[config.mk]
export PLATFORM = ihp-sg13g2
export DESIGN_NAME = inst_boot_loader
export DESIGN_NICKNAME = d
export VERILOG_FILES = /design/src/rtl/inst_boot_loader_pkg.sv /design/src/rtl/inst_boot_loader_byte_packer.sv /design/src/rtl/inst_boot_loader.sv
export SDC_FILE = /design/constraint.sdc
export NUM_CORES = 1
export LEC_CHECK = 0
export BUFFER_PORTS_ARGS = -buffer_cell sg13g2_buf_4
export CORE_MARGIN = 24
export CORE_UTILIZATION = 40
export DETAILED_ROUTE_END_ITERATION = 12
export SYNTH_ARGS = -nofsm -noshare
export SYNTH_HDL_FRONTEND = slang
export SYNTH_SLANG_ARGS = --single-unit
export TNS_END_PERCENT = 30
[constraint.sdc]
create_clock -name i_clk -period 3.3 [get_ports i_clk]
set_input_delay 0.495 -clock i_clk [delete_from_list [all_inputs] [get_ports i_clk]]
set_output_delay 0.495 -clock i_clk [all_outputs]
set_load 0.02 [all_outputs]
[src/rtl/inst_boot_loader_pkg.sv]
// inst_boot_loader_pkg: shared state encoding and header framing constants for the boot loader
package inst_boot_loader_pkg;

    typedef enum logic [2:0] {
        S_HDR,
        S_DATA,
        S_WRITE,
        S_SETTLE,
        S_RUN,
        S_ERR
    } boot_state_t;

    localparam int         HDR_BYTES = 2;
    localparam logic [1:0] HDR_LAST  = 2'(HDR_BYTES - 1);

endpackage

[src/rtl/inst_boot_loader_byte_packer.sv]
// inst_boot_loader_byte_packer: assembles little-endian bytes into a 32-bit word
module inst_boot_loader_byte_packer (
    input  logic        i_clk,
    input  logic        i_rst_n,
    input  logic        i_clear,
    input  logic        i_accept,
    input  logic [7:0]  i_byte,
    output logic [1:0]  o_cnt,
    output logic [31:0] o_word,
    output logic        o_word_done
);

    logic [1:0]  r_cnt;
    logic [31:0] r_word;

    assign o_cnt       = r_cnt;
    assign o_word      = {i_byte, r_word[31:8]};
    assign o_word_done = i_accept && r_cnt == 2'd3;

    // Shift each accepted byte in from the top so byte 0 ends up in bits [7:0]
    always_ff @(posedge i_clk or negedge i_rst_n) begin
        if (!i_rst_n) begin
            r_cnt  <= 2'd0;
            r_word <= 32'd0;
        end else if (i_clear) begin
            r_cnt  <= 2'd0;
        end else if (i_accept) begin
            r_cnt  <= r_cnt + 2'd1;
            r_word <= o_word;
        end
    end

endmodule

[src/rtl/inst_boot_loader.sv]
// inst_boot_loader: loads a header-framed byte image into instruction memory, then releases core reset
module inst_boot_loader
    import inst_boot_loader_pkg::*;
#(
    parameter int DEPTH_WORDS   = 256,
    parameter int SETTLE_CYCLES = 2
) (
    input  logic        i_clk,
    input  logic        i_rst_n,
    input  logic        i_rx_valid,
    input  logic [7:0]  i_rx_data,
    output logic        o_rx_ready,
    input  logic        i_boot_start,
    output logic [31:0] o_inst_addr_load,
    output logic [31:0] o_inst_load,
    output logic        o_load_en,
    output logic        o_rst_n_mem,
    output logic        o_core_rst_n,
    output logic        o_busy,
    output logic        o_done,
    output logic        o_err
);

    boot_state_t r_state, w_next;
    logic        r_mem_up;
    logic [15:0] r_count, r_idx, r_settle;
    logic [31:0] r_addr, r_inst;
    logic        r_load_en;
    logic        w_rx_ready, w_accept, w_hdr_done, w_clear, w_word_done;
    logic [1:0]  w_cnt;
    logic [31:0] w_word;
    logic [15:0] w_hdr_count;

    // Bytes are only taken while collecting a header or data, and never before memory leaves reset
    assign w_rx_ready  = r_mem_up && (r_state == S_HDR || r_state == S_DATA);
    assign w_accept    = i_rx_valid && w_rx_ready;
    assign w_hdr_done  = r_state == S_HDR && w_accept && w_cnt == HDR_LAST;
    assign w_hdr_count = w_word[31:16];
    assign w_clear     = w_hdr_done || !(r_state == S_HDR || r_state == S_DATA);

    inst_boot_loader_byte_packer u_packer (
        .i_clk       (i_clk),
        .i_rst_n     (i_rst_n),
        .i_clear     (w_clear),
        .i_accept    (w_accept),
        .i_byte      (i_rx_data),
        .o_cnt       (w_cnt),
        .o_word      (w_word),
        .o_word_done (w_word_done)
    );

    // State register
    always_ff @(posedge i_clk or negedge i_rst_n) begin
        if (!i_rst_n) r_state <= S_HDR;
        else          r_state <= w_next;
    end

    // Next-state decode and status outputs
    always_comb begin
        w_next       = r_state;
        o_busy       = 1'b0;
        o_done       = 1'b0;
        o_err        = 1'b0;
        o_core_rst_n = 1'b0;
        case (r_state)
            S_HDR: begin
                o_busy = r_mem_up;
                if (w_hdr_done)
                    w_next = (w_hdr_count == 16'd0) ? S_SETTLE :
                             (w_hdr_count > 16'(DEPTH_WORDS)) ? S_ERR : S_DATA;
            end
            S_DATA: begin
                o_busy = 1'b1;
                if (w_word_done) w_next = S_WRITE;
            end
            S_WRITE: begin
                o_busy = 1'b1;
                w_next = (r_idx + 16'd1 == r_count) ? S_SETTLE : S_DATA;
            end
            S_SETTLE: begin
                o_busy = 1'b1;
                if (r_settle == 16'(SETTLE_CYCLES - 1)) w_next = S_RUN;
            end
            S_RUN: begin
                o_done       = 1'b1;
                o_core_rst_n = 1'b1;
                if (i_boot_start) w_next = S_HDR;
            end
            S_ERR: begin
                o_err = 1'b1;
                if (i_boot_start) w_next = S_HDR;
            end
            default: w_next = S_HDR;
        endcase
    end

    // Datapath: word counters, settle timer and the registered memory write port
    always_ff @(posedge i_clk or negedge i_rst_n) begin
        if (!i_rst_n) begin
            r_mem_up  <= 1'b0;
            r_count   <= 16'd0;
            r_idx     <= 16'd0;
            r_settle  <= 16'd0;
            r_addr    <= 32'd0;
            r_inst    <= 32'd0;
            r_load_en <= 1'b0;
        end else begin
            r_mem_up  <= 1'b1;
            r_load_en <= w_next == S_WRITE;
            r_settle  <= (r_state == S_SETTLE) ? r_settle + 16'd1 : 16'd0;
            if (w_hdr_done) r_count <= w_hdr_count;
            if (r_state == S_HDR) r_idx <= 16'd0;
            else if (r_state == S_WRITE) r_idx <= r_idx + 16'd1;
            if (w_next == S_WRITE) begin
                r_addr <= 32'({r_idx, 2'b00});
                r_inst <= w_word;
            end
        end
    end

    assign o_rx_ready       = w_rx_ready;
    assign o_rst_n_mem      = r_mem_up;
    assign o_load_en        = r_load_en;
    assign o_inst_addr_load = r_addr;
    assign o_inst_load      = r_inst;

endmodule

[ihp-sg13g2_excerpts/config.mk]
# Some lines of ihp-sg13g2/config.mk
# A value set with ?= is a default, which the design's own settings replace.
export DONT_USE_CELLS += \
sg13g2_lgcp_1 \
sg13g2_sighold \
sg13g2_slgcp_1 \
sg13g2_dfrbp_2
export IO_PLACER_V ?= Metal2
export IO_PLACER_H ?= Metal3
export CORE_MARGIN ?= 17.5
export PLACE_DENSITY ?= 0.65
export MIN_ROUTING_LAYER    ?= Metal2
export MAX_ROUTING_LAYER    ?= Metal5
[ihp-sg13g2_excerpts/tech.lef]
# Some lines of ihp-sg13g2/lef/sg13g2_tech.lef
LAYER Metal2
  TYPE ROUTING ;
  DIRECTION VERTICAL ;
  PITCH 0.48 ;
  WIDTH 0.20 ;
END Metal2
LAYER Metal3
  TYPE ROUTING ;
  DIRECTION HORIZONTAL ;
  PITCH 0.42 ;
  WIDTH 0.20 ;
END Metal3
LAYER Metal4
  TYPE ROUTING ;
  DIRECTION VERTICAL ;
  PITCH 0.48 ;
  WIDTH 0.20 ;
END Metal4
LAYER Metal5
  TYPE ROUTING ;
  DIRECTION HORIZONTAL ;
  PITCH 0.42 ;
  WIDTH 0.20 ;
END Metal5
# Some lines of ihp-sg13g2/lef/sg13g2_stdcell.lef
SITE CoreSite
  CLASS CORE ;
  SIZE 0.48 BY 3.78 ;
END CoreSite
[ihp-sg13g2_excerpts/setRC.tcl]
# Some lines of ihp-sg13g2/setRC.tcl
# kohm/um and pF/um, for estimates until the routed wires are extracted.
set_layer_rc -layer Metal2 -resistance 2.53519E-03 -capacitance 1.69121E-04
set_layer_rc -layer Metal3 -resistance 1.54329E-03 -capacitance 1.82832E-04
set_layer_rc -layer Metal4 -resistance 6.31424E-04 -capacitance 1.66454E-04
set_layer_rc -layer Metal5 -resistance 6.84051E-04 -capacitance 8.57431E-05
set_wire_rc -signal -resistance 2.07259E-03 -capacitance 1.73072E-04
set_wire_rc -clock -resistance 2.48603E-03 -capacitance 1.44812E-04
[ihp-sg13g2_excerpts/cells.lib]
/* Parts of the Liberty data used for synthesis and timing (excerpt, values as in the source).
   Cells: for some kinds of gate, the type with the most instances after synthesis (run 1). Some
   cells of the worst setup path after layout (run 1) are included. Delay tables are given for some
   arcs of that path, cut to the rows and columns near its slews and loads. Where several tables fit
   an arc's edges, the slowest sets its delay; tables that set no delay on this path are left out.
   Everything else is left out. */
/* ihp-sg13g2/lib/sg13g2_stdcell_typ_1p20V_25C.lib */
library (sg13g2_stdcell_typ_1p20V_25C) {
  delay_model : table_lookup;
  capacitive_load_unit (1,pf);
  leakage_power_unit : "1pW";
  time_unit : "1ns";
  voltage_unit : "1V";
  nom_temperature : 25;
  nom_voltage : 1.2;
  operating_conditions (sg13g2_stdcell_typ_1p20V_25C) {
    process : 1;
    temperature : 25;
    voltage : 1.2;
  }
  lu_table_template (TIMING_DELAY_7x7ds1) {
    variable_1 : input_net_transition;
    variable_2 : total_output_net_capacitance;
  }
  cell (sg13g2_and3_1) {
    area : 12.7008;
    pin (X) {
      direction : "output";
      function : "(A*B*C)";
      timing () {
        related_pin : "C";
        timing_sense : positive_unate;
        timing_type : combinational;
        cell_rise (TIMING_DELAY_7x7ds1) {
          index_1 ("0.0186, 0.0966, 0.174");
          index_2 ("0.001, 0.0234");
          values ( \
            "0.102966, 0.178324", \
            "0.132, 0.208011", \
            "0.152779, 0.230248" \
          );
        }
      }
    }
    pin (A) {
      direction : "input";
      capacitance : 0.00253572;
    }
    pin (B) {
      direction : "input";
      capacitance : 0.00251441;
    }
    pin (C) {
      direction : "input";
      capacitance : 0.00252248;
    }
  }
  cell (sg13g2_buf_1) {
    area : 7.2576;
    pin (X) {
      direction : "output";
      function : "A";
      timing () {
        related_pin : "A";
        timing_sense : positive_unate;
        timing_type : combinational;
        cell_rise (TIMING_DELAY_7x7ds1) {
          index_1 ("0.174, 0.3294, 0.6408, 1.263");
          index_2 ("0.039, 0.0648, 0.108");
          values ( \
            "0.214343, 0.286279, 0.406452", \
            "0.246186, 0.317797, 0.437829", \
            "0.292117, 0.363637, 0.483223", \
            "0.358203, 0.429152, 0.5489" \
          );
        }
      }
    }
    pin (A) {
      direction : "input";
      capacitance : 0.00226339;
    }
  }
  cell (sg13g2_dfrbpq_1) {
    area : 48.9888;
    cell_leakage_power : 510.516;
    pin (Q) {
      direction : "output";
      function : "IQ";
      timing () {
        related_pin : "CLK";
        timing_sense : non_unate;
        timing_type : rising_edge;
        cell_fall (TIMING_DELAY_7x7ds1) {
          index_1 ("0.0186, 0.0966");
          index_2 ("0.0234, 0.039");
          values ( \
            "0.209118, 0.243731", \
            "0.246853, 0.281603" \
          );
        }
      }
    }
    pin (CLK) {
      direction : "input";
      capacitance : 0.00276968;
    }
    pin (D) {
      direction : "input";
      capacitance : 0.00141962;
    }
    pin (RESET_B) {
      direction : "input";
      capacitance : 0.00508666;
    }
    ff (IQ,IQN) {
      clear : "RESET_B'";
      clocked_on : "CLK";
      next_state : "D";
    }
  }
  cell (sg13g2_mux2_1) {
    area : 18.144;
    cell_leakage_power : 246.339;
    pin (X) {
      direction : "output";
      function : "(!S*A0)+(S*A1)";
      timing () {
        related_pin : "S";
        timing_sense : negative_unate;
        timing_type : combinational;
        when : "(A0 * !A1)";
        cell_fall (TIMING_DELAY_7x7ds1) {
          index_1 ("0.0966, 0.174, 0.3294, 0.6408");
          index_2 ("0.001, 0.0234");
          values ( \
            "0.171992, 0.237997", \
            "0.193266, 0.259153", \
            "0.223782, 0.289763", \
            "0.268417, 0.334422" \
          );
        }
      }
    }
    pin (A0) {
      direction : "input";
      capacitance : 0.00278055;
    }
    pin (A1) {
      direction : "input";
      capacitance : 0.00288461;
    }
    pin (S) {
      direction : "input";
      capacitance : 0.00505031;
    }
  }
  cell (sg13g2_nand2_1) {
    area : 7.2576;
    cell_leakage_power : 81.2456;
    pin (Y) {
      direction : "output";
      function : "!(A*B)";
    }
    pin (A) {
      direction : "input";
      capacitance : 0.00288593;
    }
    pin (B) {
      direction : "input";
      capacitance : 0.00297812;
    }
  }
  cell (sg13g2_nand3_1) {
    area : 9.072;
    pin (Y) {
      direction : "output";
      function : "!(A*B*C)";
      timing () {
        related_pin : "C";
        timing_sense : negative_unate;
        timing_type : combinational;
        cell_fall (TIMING_DELAY_7x7ds1) {
          index_1 ("0.0186, 0.0966, 0.174");
          index_2 ("0.001, 0.0234");
          values ( \
            "0.0571511, 0.192513", \
            "0.0828929, 0.223763", \
            "0.099889, 0.250183" \
          );
        }
      }
    }
    pin (A) {
      direction : "input";
      capacitance : 0.00287977;
    }
    pin (B) {
      direction : "input";
      capacitance : 0.00300949;
    }
    pin (C) {
      direction : "input";
      capacitance : 0.00297917;
    }
  }
  cell (sg13g2_nor2_1) {
    area : 7.2576;
    cell_leakage_power : 82.9235;
    pin (Y) {
      direction : "output";
      function : "!(A+B)";
      timing () {
        related_pin : "A";
        timing_sense : negative_unate;
        timing_type : combinational;
        cell_rise (TIMING_DELAY_7x7ds1) {
          index_1 ("0.0186, 0.0966, 0.174");
          index_2 ("0.039, 0.0648");
          values ( \
            "0.262696, 0.410879", \
            "0.294121, 0.442904", \
            "0.322426, 0.471306" \
          );
        }
      }
    }
    pin (A) {
      direction : "input";
      capacitance : 0.00304068;
    }
    pin (B) {
      direction : "input";
      capacitance : 0.00291906;
    }
  }
  cell (sg13g2_nor2_2) {
    area : 10.8864;
    pin (Y) {
      direction : "output";
      function : "!(A+B)";
      timing () {
        related_pin : "A";
        timing_sense : negative_unate;
        timing_type : combinational;
        cell_rise (TIMING_DELAY_7x7ds1) {
          index_1 ("0.0186, 0.0966, 0.174, 0.3294");
          index_2 ("0.001, 0.0234");
          values ( \
            "0.0393946, 0.106203", \
            "0.0627281, 0.136898", \
            "0.0745904, 0.16073", \
            "0.0886413, 0.198483" \
          );
        }
      }
    }
    pin (A) {
      direction : "input";
      capacitance : 0.00580332;
    }
    pin (B) {
      direction : "input";
      capacitance : 0.00560432;
    }
  }
}
== Cells and area after synthesis (run 1), for the excerpt's cell types ==
Cells by type
  dfrbpq_1: count 127, area 6221.6 sq um
  mux2_1: count 102, area 1850.7 sq um
  nor2_1: count 36, area 261.3 sq um
  nand2_1: count 28, area 203.2 sq um
  buf_1: count 22, area 159.7 sq um
  nand3_1: count 10, area 90.7 sq um
  and3_1: count 3, area 38.1 sq um
  nor2_2: count 2, area 21.8 sq um
  types not in the excerpt (26): count 192, area 2256.5 sq um
  total: count 522, area 11103.5 sq um

== Slew, load and delay along the final worst setup path (run 1) ==
Loads are pin plus wire capacitance. Wire resistance can move a delay away from a plain table lookup.
Launch
  path kind: reg-to-reg
  clock arrival at the launching flip-flop: 0.3594 ns
Arcs
  dfrbpq_1: timing arc CLK to Q, transitions rise to fall, wire delay to the input 0.0000 ns, slew at the input 0.0232 ns, fanout 7, load 0.0298 pF, arc delay 0.2252 ns, arrival at the output 0.5846 ns
  nor2_2: timing arc A to Y, transitions fall to rise, wire delay to the input 0.0003 ns, slew at the input 0.0967 ns, fanout 5, load 0.0194 pF, arc delay 0.1235 ns, arrival at the output 0.7084 ns
  and3_1: timing arc C to X, transitions rise to rise, wire delay to the input 0.0003 ns, slew at the input 0.1049 ns, fanout 5, load 0.0231 pF, arc delay 0.2092 ns, arrival at the output 0.9179 ns
  nand3_1: timing arc C to Y, transitions rise to fall, wire delay to the input 0.0004 ns, slew at the input 0.1065 ns, fanout 2, load 0.0086 pF, arc delay 0.1335 ns, arrival at the output 1.0517 ns
  nor2_1: timing arc A to Y, transitions fall to rise, wire delay to the input 0.0001 ns, slew at the input 0.0982 ns, fanout 5, load 0.0392 pF, arc delay 0.2948 ns, arrival at the output 1.3466 ns
  buf_1: timing arc A to X, transitions rise to rise, wire delay to the input 0.0014 ns, slew at the input 0.3312 ns, fanout 8, load 0.0473 pF, arc delay 0.2690 ns, arrival at the output 1.6170 ns
  buf_1: timing arc A to X, transitions rise to rise, wire delay to the input 0.0008 ns, slew at the input 0.1983 ns, fanout 8, load 0.0527 pF, arc delay 0.2570 ns, arrival at the output 1.8747 ns
  mux2_1: timing arc S to X, transitions rise to fall, wire delay to the input 0.0005 ns, slew at the input 0.2192 ns, fanout 1, load 0.0045 pF, arc delay 0.2124 ns, arrival at the output 2.0876 ns
End of the path
  arrival: 2.0876 ns
  required time: 3.5393 ns
  setup slack: 1.4517 ns

==> results of run 1 <==
-- area by class of cell --
type / instances / area [sq um]
Timing Repair Buffer: 119 / 1340
Multi-Input combinational cell: 309 / 3950
Clock buffer: 49 / 1500
Fill cell: 1493 / 13800
Clock inverter: 1 / 5.44
Inverter: 25 / 136
Tie cell: 17 / 123
Sequential cell: 127 / 6220
-- registers in the layout (all words and copies together) (netlist names) --
signal and cells:
o_inst_addr_load 16, o_load_en 1, r_idx 16, o_inst_load 32, r_settle 16, o_rst_n_mem 1, u_packer.r_word 24, u_packer.o_cnt 2
r_state 3, r_count 16
-- per-layer routing --
metal   up-vias  global-route usage
Metal4        0            0.000290
Metal1     2112                   -
Metal3       53              0.0909
Metal2     1790               0.135
Metal5        -                   0
-- metrics by stage --
stage	area, sq um	worst slack (ns)	total power, uW	util	instances
floorplan	11200	1.93	3510	-	537
global placement	11800	1.29	3900	0.435	597
detailed placement	11800	1.26	3930	0.435	597
CTS	13300	1.43	5930	0.491	647
global route	13300	1.27	6120	0.491	647
finish	13300	1.45	5890	0.491	647
-- layout by cell type (no fill, tap or decap), types with 17 or more instances in the layout --
master and n:
a22oi_1 17, buf_1 53, buf_4 66, buf_8 33, dfrbpq_1 127, inv_1 26, mux2_1 102, nand2_1 28
nor2_1 36, xor2_1 19
-- path summary, 6_finish.rpt --
check,end,slack (ns)
setup / recovery,o_inst_load[8],1.45
hold / removal,u_packer.r_word[12],0.31
setup reg to reg,o_inst_load[8],1.45
hold reg to reg,u_packer.r_word[12],0.31
max in group asynchronous,o_inst_load[23],2.09
min in group asynchronous,r_idx[13],0.35
-- power groups by stage --
| stage | clock, uW | combinational, uW | sequential (uW) |
|---|---|---|---|
| final | 2000 | 967 | 2930 |
| after global routing | 2090 | 1050 | 2970 |
| after CTS | 2010 | 979 | 2940 |
| after detailed placement | 0 | 978 | 2950 |
| after global placement | 0 | 948 | 2950 |
| after floorplan | 0 | 558 | 2950 |
-- kinds of logic after synthesis --
kind of cell,share of synthesized area
mux,0.172
other cells,0.00131
xor+xnor,0.0366
compound gates,0.0303
flops,0.560
buf+inv,0.0828
simple gates,0.117
-- worst max-delay path, cell delays in order (launching register included) --
cell,delay (ns)
dfrbpq_1,0.23
nor2_2,0.12
and3_1,0.21
nand3_1,0.13
nor2_1,0.29
buf_1,0.27
buf_1,0.26
mux2_1,0.21
==> results.ini, run 1 <==
[clocking]
clock_path_buffers = 3
htreeDepth = 5
postCtsSetupBuffers = 0
cts.sinks = 127
cts_resized = 0
clk_latency_ns = 0.36
cts_buffers = 49
clk_pin_slew_ns = 0.02
root_buffer = buf_8
ctsHoldBuffers = 0
cts_tree = built

[drt]
wl_per_cell_um = 28.9
vias = 3955
highest_layer = Metal4
wl_metal4_um = 279
drt-total-wl_um = 18700
drt_iter0_drc = 173
firstDrtPassIters = 4
drc = 0
detail-route-antenna-nets = 0
routed_via_density = 6.11
wl_metal3_um = 8330
wl_metal2_um = 10100

[logic_synthesis]
synth_most_common_cell = dfrbpq_1
yosysSeqAreaShare = 0.560
syn-cell-area_sq_mm = 0.0111
syn_avg_cell_area_sq_um = 21.3
synth_cell_types = 34
ys_top_cells_by_count = dfrbpq_1, mux2_1, nor2_1, nand2_1, inv_1
netlist.area_leader.share = 0.560
synthFlopType = dfrbpq_1
ys.warnings.count = 1
ys_ff_latch = 127
syn_inst = 522
synthTopCellsByArea = dfrbpq_1, mux2_1, buf_8, xor2_1, nor2_1
yosysTopAreaCell = dfrbpq_1

[power]
ir_drop_mv = 4.80
power.share.clock = 0.339
internal_power_uw = 4680
p_sw_uw = 1220
powerDensity_mw_per_mm2 = 444
p_sw_frac = 0.206
power.leakage_uw = 0.968
seqPwrFrac = 0.497
combinationalPowerShare = 0.164

[sta]
timing.slew.headroom = 0.859
worst_pin_slew_ns = 0.355
rsz0062_at_grt = no
period_minus_slack_ns = 1.85
period_share = 0.560
drv_fanout = 1
fmax_ghz = 0.541
hold_slack_ns = 0.312
finalSetupTns_ns = 0
setup_violations = 0
fin_worst_skew_ns = 0.00470
finalHoldViolCount = 0
slew_violations = 0

[outcome]
violations = fanout limit
status = finished, violations left

[floorplan]
row_count = 43
die_h_um = 215
nWellTaps = 0
die_w_um = 215
die_area_sq_mm = 0.0461
start_util = 0.410
io_pins = 83
core_sq_mm = 0.0271

[hold_path]
min_path_type = register to register
min_path_cells = 1
hold_start = u_packer.r_word[12]

[worst_setup_path]
crit_required_ns = 3.54
worstSetupStartpointType = register
cp_data_arrival_time_ns = 2.09
path_class = register to register
startpoint = r_state[2]
crit_path_end_kind = register
r2r_start = r_state[2]
worstRegToRegCells = 7
crit_fanout = 8

[cells_and_area]
area_growth_pct = 19.6
nets = 660
insertedDiodeCount = 0
drive_gt1_frac = 0.192

[placed_design]
io_buffers = 66
place_hpwl_um = 14300
gp_congestion = 0.518

[grt]
grt_overflow = 0
gr-usage-all-layers = 0.0554
grt_pass1_wl_um = 29000
antenna_found_initial = 0
grt_pass1_vias = 4182
grt_max_degree = 17

[flow_run]
maxCapViolations = 0

Power figures use the tool's default switching activity.
==> inputs of run 2 (changes only) <==
clock period = 1.9 ns   (was 3.3 ns; I/O delays follow)
==> run 2 against run 1 <==
The flow still finishes with violations (fanout limit). Critical path depth stayed put. Sequential power is 74% higher. Critical endpoint is now o_inst_load[2]. Register-to-register slack worse by 1.1 ns. Largest cell class unchanged. Maximum frequency is 16% higher. Routed wire length grew 0.99%. Combinational power is 73% higher. Global-route usage grew 0.14 points. Power up 73%. Final cell count grew 0.31%. First-iteration DRC count rose by 6.4%. Sequential share of layout area fell by 0.12 points. Via count is 0.56% higher.
==> results.ini, run 2 (synthesis results as in run 1) <==
[outcome]
status = finished, violations left
violations = fanout limit

[clocking]
cts_tree = built
postCtsSetupBuffers = 0  ; unchanged
ctsHoldBuffers = 0  ; unchanged
clk_latency_ns = 0.36  ; about the same
cts_resized = 0  ; unchanged
root_buffer = buf_8
clock_path_buffers = 3  ; unchanged
cts.sinks = 127  ; unchanged
clk_pin_slew_ns = 0.03  ; about the same
cts_buffers = 49  ; unchanged
htreeDepth = 5  ; unchanged

[placed_design]
place_hpwl_um = 14500  ; +1.7%
dp_slack_ns = 0.276  ; -0.980 ns
io_buffers = 66  ; unchanged
gp_congestion = 0.516  ; -0.39%

[cells_and_area]
area_growth_pct = 19.9
drive_gt1_frac = 0.197  ; +0.00557
insertedDiodeCount = 0  ; unchanged
nets = 662  ; +0.30%
final_cell_mix = dfrbpq_1, mux2_1, buf_4, buf_1, nor2_1
largest_register_ffs = 32  ; unchanged
final_common_cell = dfrbpq_1

[power]
powerDensity_mw_per_mm2 = 768  ; +73%
ir_drop_mv = 7.00  ; +46%
power.leakage_uw = 0.970  ; +0.22%
total_power_uw = 10200  ; +73%

[worst_setup_path]
cp_data_arrival_time_ns = 1.83  ; -0.26 ns
worstSetupStartpointType = register
crit_path_end_kind = register
path_class = register to register
crit_required_ns = 2.14  ; -1.40 ns
crit_fanout = 8  ; unchanged

[drt]
firstDrtPassIters = 4  ; unchanged
vias = 3977  ; +0.56%
routed_via_density = 6.13  ; +0.25%
wl_per_cell_um = 29.1  ; +0.68%
drt-total-wl_um = 18900  ; +0.99%
detail-route-antenna-nets = 0  ; unchanged
drc = 0  ; unchanged
drt_iter0_drc = 184  ; +6.4%

[floorplan]
die_area_sq_mm = 0.0461  ; unchanged
io_pins = 83  ; unchanged
row_count = 43  ; unchanged
die_h_um = 215  ; unchanged
die_w_um = 215  ; unchanged
core_sq_mm = 0.0271  ; unchanged
nWellTaps = 0  ; unchanged
start_util = 0.410  ; unchanged

[grt]
grt_overflow = 0  ; unchanged
grt_max_degree = 17  ; unchanged
grt_pass1_vias = 4339  ; +3.8%
grt_pass1_wl_um = 29700  ; +2.2%
antenna_found_initial = 0  ; unchanged
gr-usage-all-layers = 0.0568  ; +0.00138

[sta]
hold_slack_ns = 0.131  ; -0.181 ns
period_minus_slack_ns = 1.59  ; -0.258 ns
setup_violations = 0  ; unchanged
slew_violations = 0  ; unchanged
fin_worst_skew_ns = 0.00538  ; +0.000675 ns
drv_fanout = 1  ; unchanged
worst_pin_slew_ns = 0.272  ; -0.0826 ns
fmax_ghz = 0.629  ; +16%
finalHoldViolCount = 0  ; unchanged
period_share = 0.837  ; +0.277
rsz0062_at_grt = no
timing.slew.headroom = 0.892  ; +0.0329
finalSetupTns_ns = 0  ; unchanged
fin_ws_ns = 0.310  ; -1.14 ns

[flow_run]
maxCapViolations = 0  ; unchanged

[hold_path]
min_path_type = input pin to register

-- run 2: cell count changes in the layout (fill, tap and decap cells not counted) --
cell   before  now
buf_2       0    2
buf_1      53   51
buf_4      66   68
-- run 2: final timing paths --
| path | startpoint | end | slack, ns | depth (start not counted) |
|---|---|---|---|---|
| worst min register to register | u_packer.r_word[11] | u_packer.r_word[11] | 0.32 | 1 |
| worst max register to register | r_state[1] | o_inst_load[2] | 0.31 | 7 |
| worst max-delay path | r_state[1] | o_inst_load[2] | 0.31 | 7 |
| min in group asynchronous | i_rst_n | r_count[11] | 0.14 | 1 |
| max in group asynchronous | i_rst_n | r_settle[10] | 1.23 | 4 |
| worst min-delay path | i_rx_data[0] | r_count[8] | 0.13 | 2 |
-- run 2: metrics by stage --
stage,area [sq um],std cells,utilization
after detailed placement,11800,599,0.436
after floorplan,11200,537,-
after global routing,13300,649,0.492
after global placement,11800,599,0.436
after CTS,13300,649,0.492
final,13300,649,0.492
-- run 2: layout make-up --
class / instances / area, sq um
Timing Repair Buffer: 121 / 1380
Tie cell: 17 / 123
Clock buffer: 49 / 1500
Sequential cell: 127 / 6220
Inverter: 25 / 136
Fill cell: 1461 / 13800
Multi-Input combinational cell: 309 / 3950
Clock inverter: 1 / 5.44
-- run 2: power by group --
part	total [uW]	switching, uW	internal [uW]
combinational	1670	728	943
sequential	5100	410	4690
clock	3450	960	2490
total	10200	2100	8130
-- run 2: routing by layer --
| metal | track usage | wire [um] |
|---|---|---|
| Metal4 | 0.000484 | 317 |
| Metal5 | 0 | 0 |
| Metal2 | 0.137 | 9960 |
| Metal3 | 0.0947 | 8640 |
-- run 2: worst max-delay path, cell delays in order (launching register included) --
cell      delay, ns
dfrbpq_1       0.23
nor2_2         0.11
and3_1         0.21
nand3_1        0.14
nor2_1         0.17
buf_4          0.18
buf_1          0.22
mux2_1         0.20
==> inputs of run 3 (changes only) <==
clock period = 1.6 ns   (was 1.9 ns; I/O delays follow)
==> run 3 against run 2 <==
The flow still finishes with violations (fanout limit). Setup slack worse by 0.15 ns. Flip-flop and latch count stayed put. Combinational power is 22% higher. Highest routed layer unchanged. Final cell count is 0.92% higher. Largest power group unchanged. Die area stayed put. Critical endpoint is now o_inst_addr_load[14]. Cell area is 0.72% higher. First-iteration DRC count is 15% higher. Non-clock buffer count is 6 higher. Sequential share of layout area is 0.33 points lower.
==> results.ini, run 3 (synthesis results as in run 1) <==
[sta]
fin_worst_skew_ns = 0.00433  ; -0.00105 ns
rsz0062_at_grt = no
drv_fanout = 1  ; unchanged
slew_violations = 0  ; unchanged
setup_violations = 0  ; unchanged
finalHoldViolCount = 0  ; unchanged
timing.slew.headroom = 0.828  ; -0.0638
fin_ws_ns = 0.158  ; -0.152 ns
hold_slack_ns = 0.0820  ; -0.0494 ns
fmax_ghz = 0.693  ; +10%
worst_pin_slew_ns = 0.432  ; +0.160 ns
period_share = 0.902  ; +0.0646
period_minus_slack_ns = 1.44  ; -0.148 ns
finalSetupTns_ns = 0  ; unchanged

[grt]
gr-usage-all-layers = 0.0585  ; +0.00164
grt_max_degree = 17  ; unchanged
grt_pass1_wl_um = 30400  ; +2.5%
antenna_found_initial = 0  ; unchanged
grt_pass1_vias = 4345  ; +0.14%
grt_overflow = 0  ; unchanged

[placed_design]
dp.cells = 605  ; +1.0%
place_hpwl_um = 14700  ; +1.1%
post_dp_cell_area_sq_mm = 0.0119  ; +0.69%
dp_slack_ns = 0.0941  ; -0.182 ns
gp_congestion = 0.519  ; +0.56%
io_buffers = 66  ; unchanged

[power]
p_sw_frac = 0.206  ; +0.00101
p_sw_uw = 2510  ; +20%
power.leakage_uw = 0.966  ; -0.47%
ir_drop_mv = 18.1  ; +160%
seqPwrFrac = 0.496  ; -0.003
power.share.clock = 0.338  ; about the same
powerDensity_mw_per_mm2 = 909  ; +18%
combinationalPowerShare = 0.166  ; +0.003
internal_power_uw = 9680  ; +19%

[outcome]
status = finished, violations left
violations = fanout limit

[worst_setup_path]
cp_slowest_cell = dfrbpq_1
startpoint = r_state[2]
worstPathCellList = nor2_2 > and3_1 > nand3_1 > nor2_2 > buf_4 > buf_2 > mux2_1
path_class = register to register
crit_path_frequent_cell = nor2_2
r2r_start = r_state[2]
cp_data_arrival_time_ns = 1.69  ; -0.14 ns
crit_path_end_kind = register
crit_required_ns = 1.84  ; -0.30 ns
worstSetupStartpointType = register
max_stage_delay_ns = 0.23  ; about the same
crit_fanout = 8  ; unchanged

[drt]
drc = 0  ; unchanged
vias = 4022  ; +1.1%
firstDrtPassIters = 4  ; unchanged
drt_iter0_drc = 212  ; +15%
routed_via_density = 6.14  ; +0.21%
wl_metal3_um = 8610  ; -0.34%
drt-total-wl_um = 19400  ; +2.7%
detail-route-antenna-nets = 0  ; unchanged
wl_metal4_um = 387  ; +22%
wl_metal2_um = 10400  ; +4.7%
wl_per_cell_um = 29.6  ; +1.7%

[clocking]
postCtsSetupBuffers = 0  ; unchanged
cts.sinks = 127  ; unchanged
cts_resized = 0  ; unchanged
root_buffer = buf_8
cts_tree = built
htreeDepth = 5  ; unchanged
cts_buffers = 49  ; unchanged
clk_latency_ns = 0.37  ; about the same
ctsHoldBuffers = 0  ; unchanged
clk_pin_slew_ns = 0.02  ; about the same
clock_path_buffers = 3  ; unchanged

[cells_and_area]
nets = 668  ; +0.91%
drive_gt1_frac = 0.206  ; +0.00888
final_cell_mix = dfrbpq_1, mux2_1, buf_4, buf_1, buf_8
final_cells = 655  ; +0.92%
largest_register_ffs = 32  ; unchanged
final_common_cell = dfrbpq_1
area_growth_pct = 20.8
stdcell_area_sq_mm = 0.0134  ; +0.72%
insertedDiodeCount = 0  ; unchanged

[flow_run]
maxCapViolations = 0  ; unchanged

[hold_path]
min_path_type = input pin to register
hold_start = i_rx_data[5]

[floorplan]
die_w_um = 215  ; unchanged
nWellTaps = 0  ; unchanged
die_area_sq_mm = 0.0461  ; unchanged
io_pins = 83  ; unchanged
row_count = 43  ; unchanged
start_util = 0.410  ; unchanged
die_h_um = 215  ; unchanged
core_sq_mm = 0.0271  ; unchanged

## run 3: cell count changes in the layout (fill, tap and decap cells not counted), sizes merged
cell	previous run	this run
buf	170	176
## run 3: cell type report
type	instances	area [sq um]
clock buffer	49	1500
timing repair buffer	127	1470
sequential	127	6220
multi-input combinational	309	3950
inverter	25	136
clock inverter	1	5.44
tie	17	123
fill	1454	13700
## run 3: final timing paths
| path | endpoint | slack [ns] | depth (start not counted) |
|---|---|---|---|
| max | o_inst_addr_load[14] | 0.16 | 7 |
| min in group asynchronous | o_inst_load[2] | 0.22 | 2 |
| max in group asynchronous | r_settle[7] | 0.99 | 3 |
| min | u_packer.r_word[29] | 0.08 | 2 |
| max reg2reg | o_inst_addr_load[14] | 0.16 | 7 |
| min reg2reg | o_inst_load[7] | 0.31 | 1 |
## run 3: power by group through the flow
stage                     clock (uW)  combinational [uW]  sequential (uW)
after global routing            4310                2210             6150
after CTS                       4160                2050             6070
after global placement             0                1990             6080
after detailed placement           0                2050             6090
after floorplan                    0                1150             6090
final                           4120                2030             6050
## run 3: stage by stage
stage           util  power, uW
6_report       0.495      12200
5_1_grt        0.495      12700
4_1_cts        0.495      12300
3_5_place_dp   0.439       8140
3_3_place_gp   0.439       8070
2_1_floorplan      -       7240
## run 3: worst max-delay path: cells and delay by family, from the launching register on
family	cells	cell delay [ns]
buffers and inverters	2	0.31
DFF	1	0.23
muxes	1	0.19
and+or+nand+nor	4	0.60
## run 3: per-layer routing
| metal | up-vias | part of all wire | global-route usage |
|---|---|---|---|
| Metal5 | - | 0 | 0 |
| Metal3 | 60 | 0.44 | 0.0972 |
| Metal2 | 1839 | 0.54 | 0.141 |
| Metal4 | 0 | 0.020 | 0.000581 |
| Metal1 | 2123 | - | - |
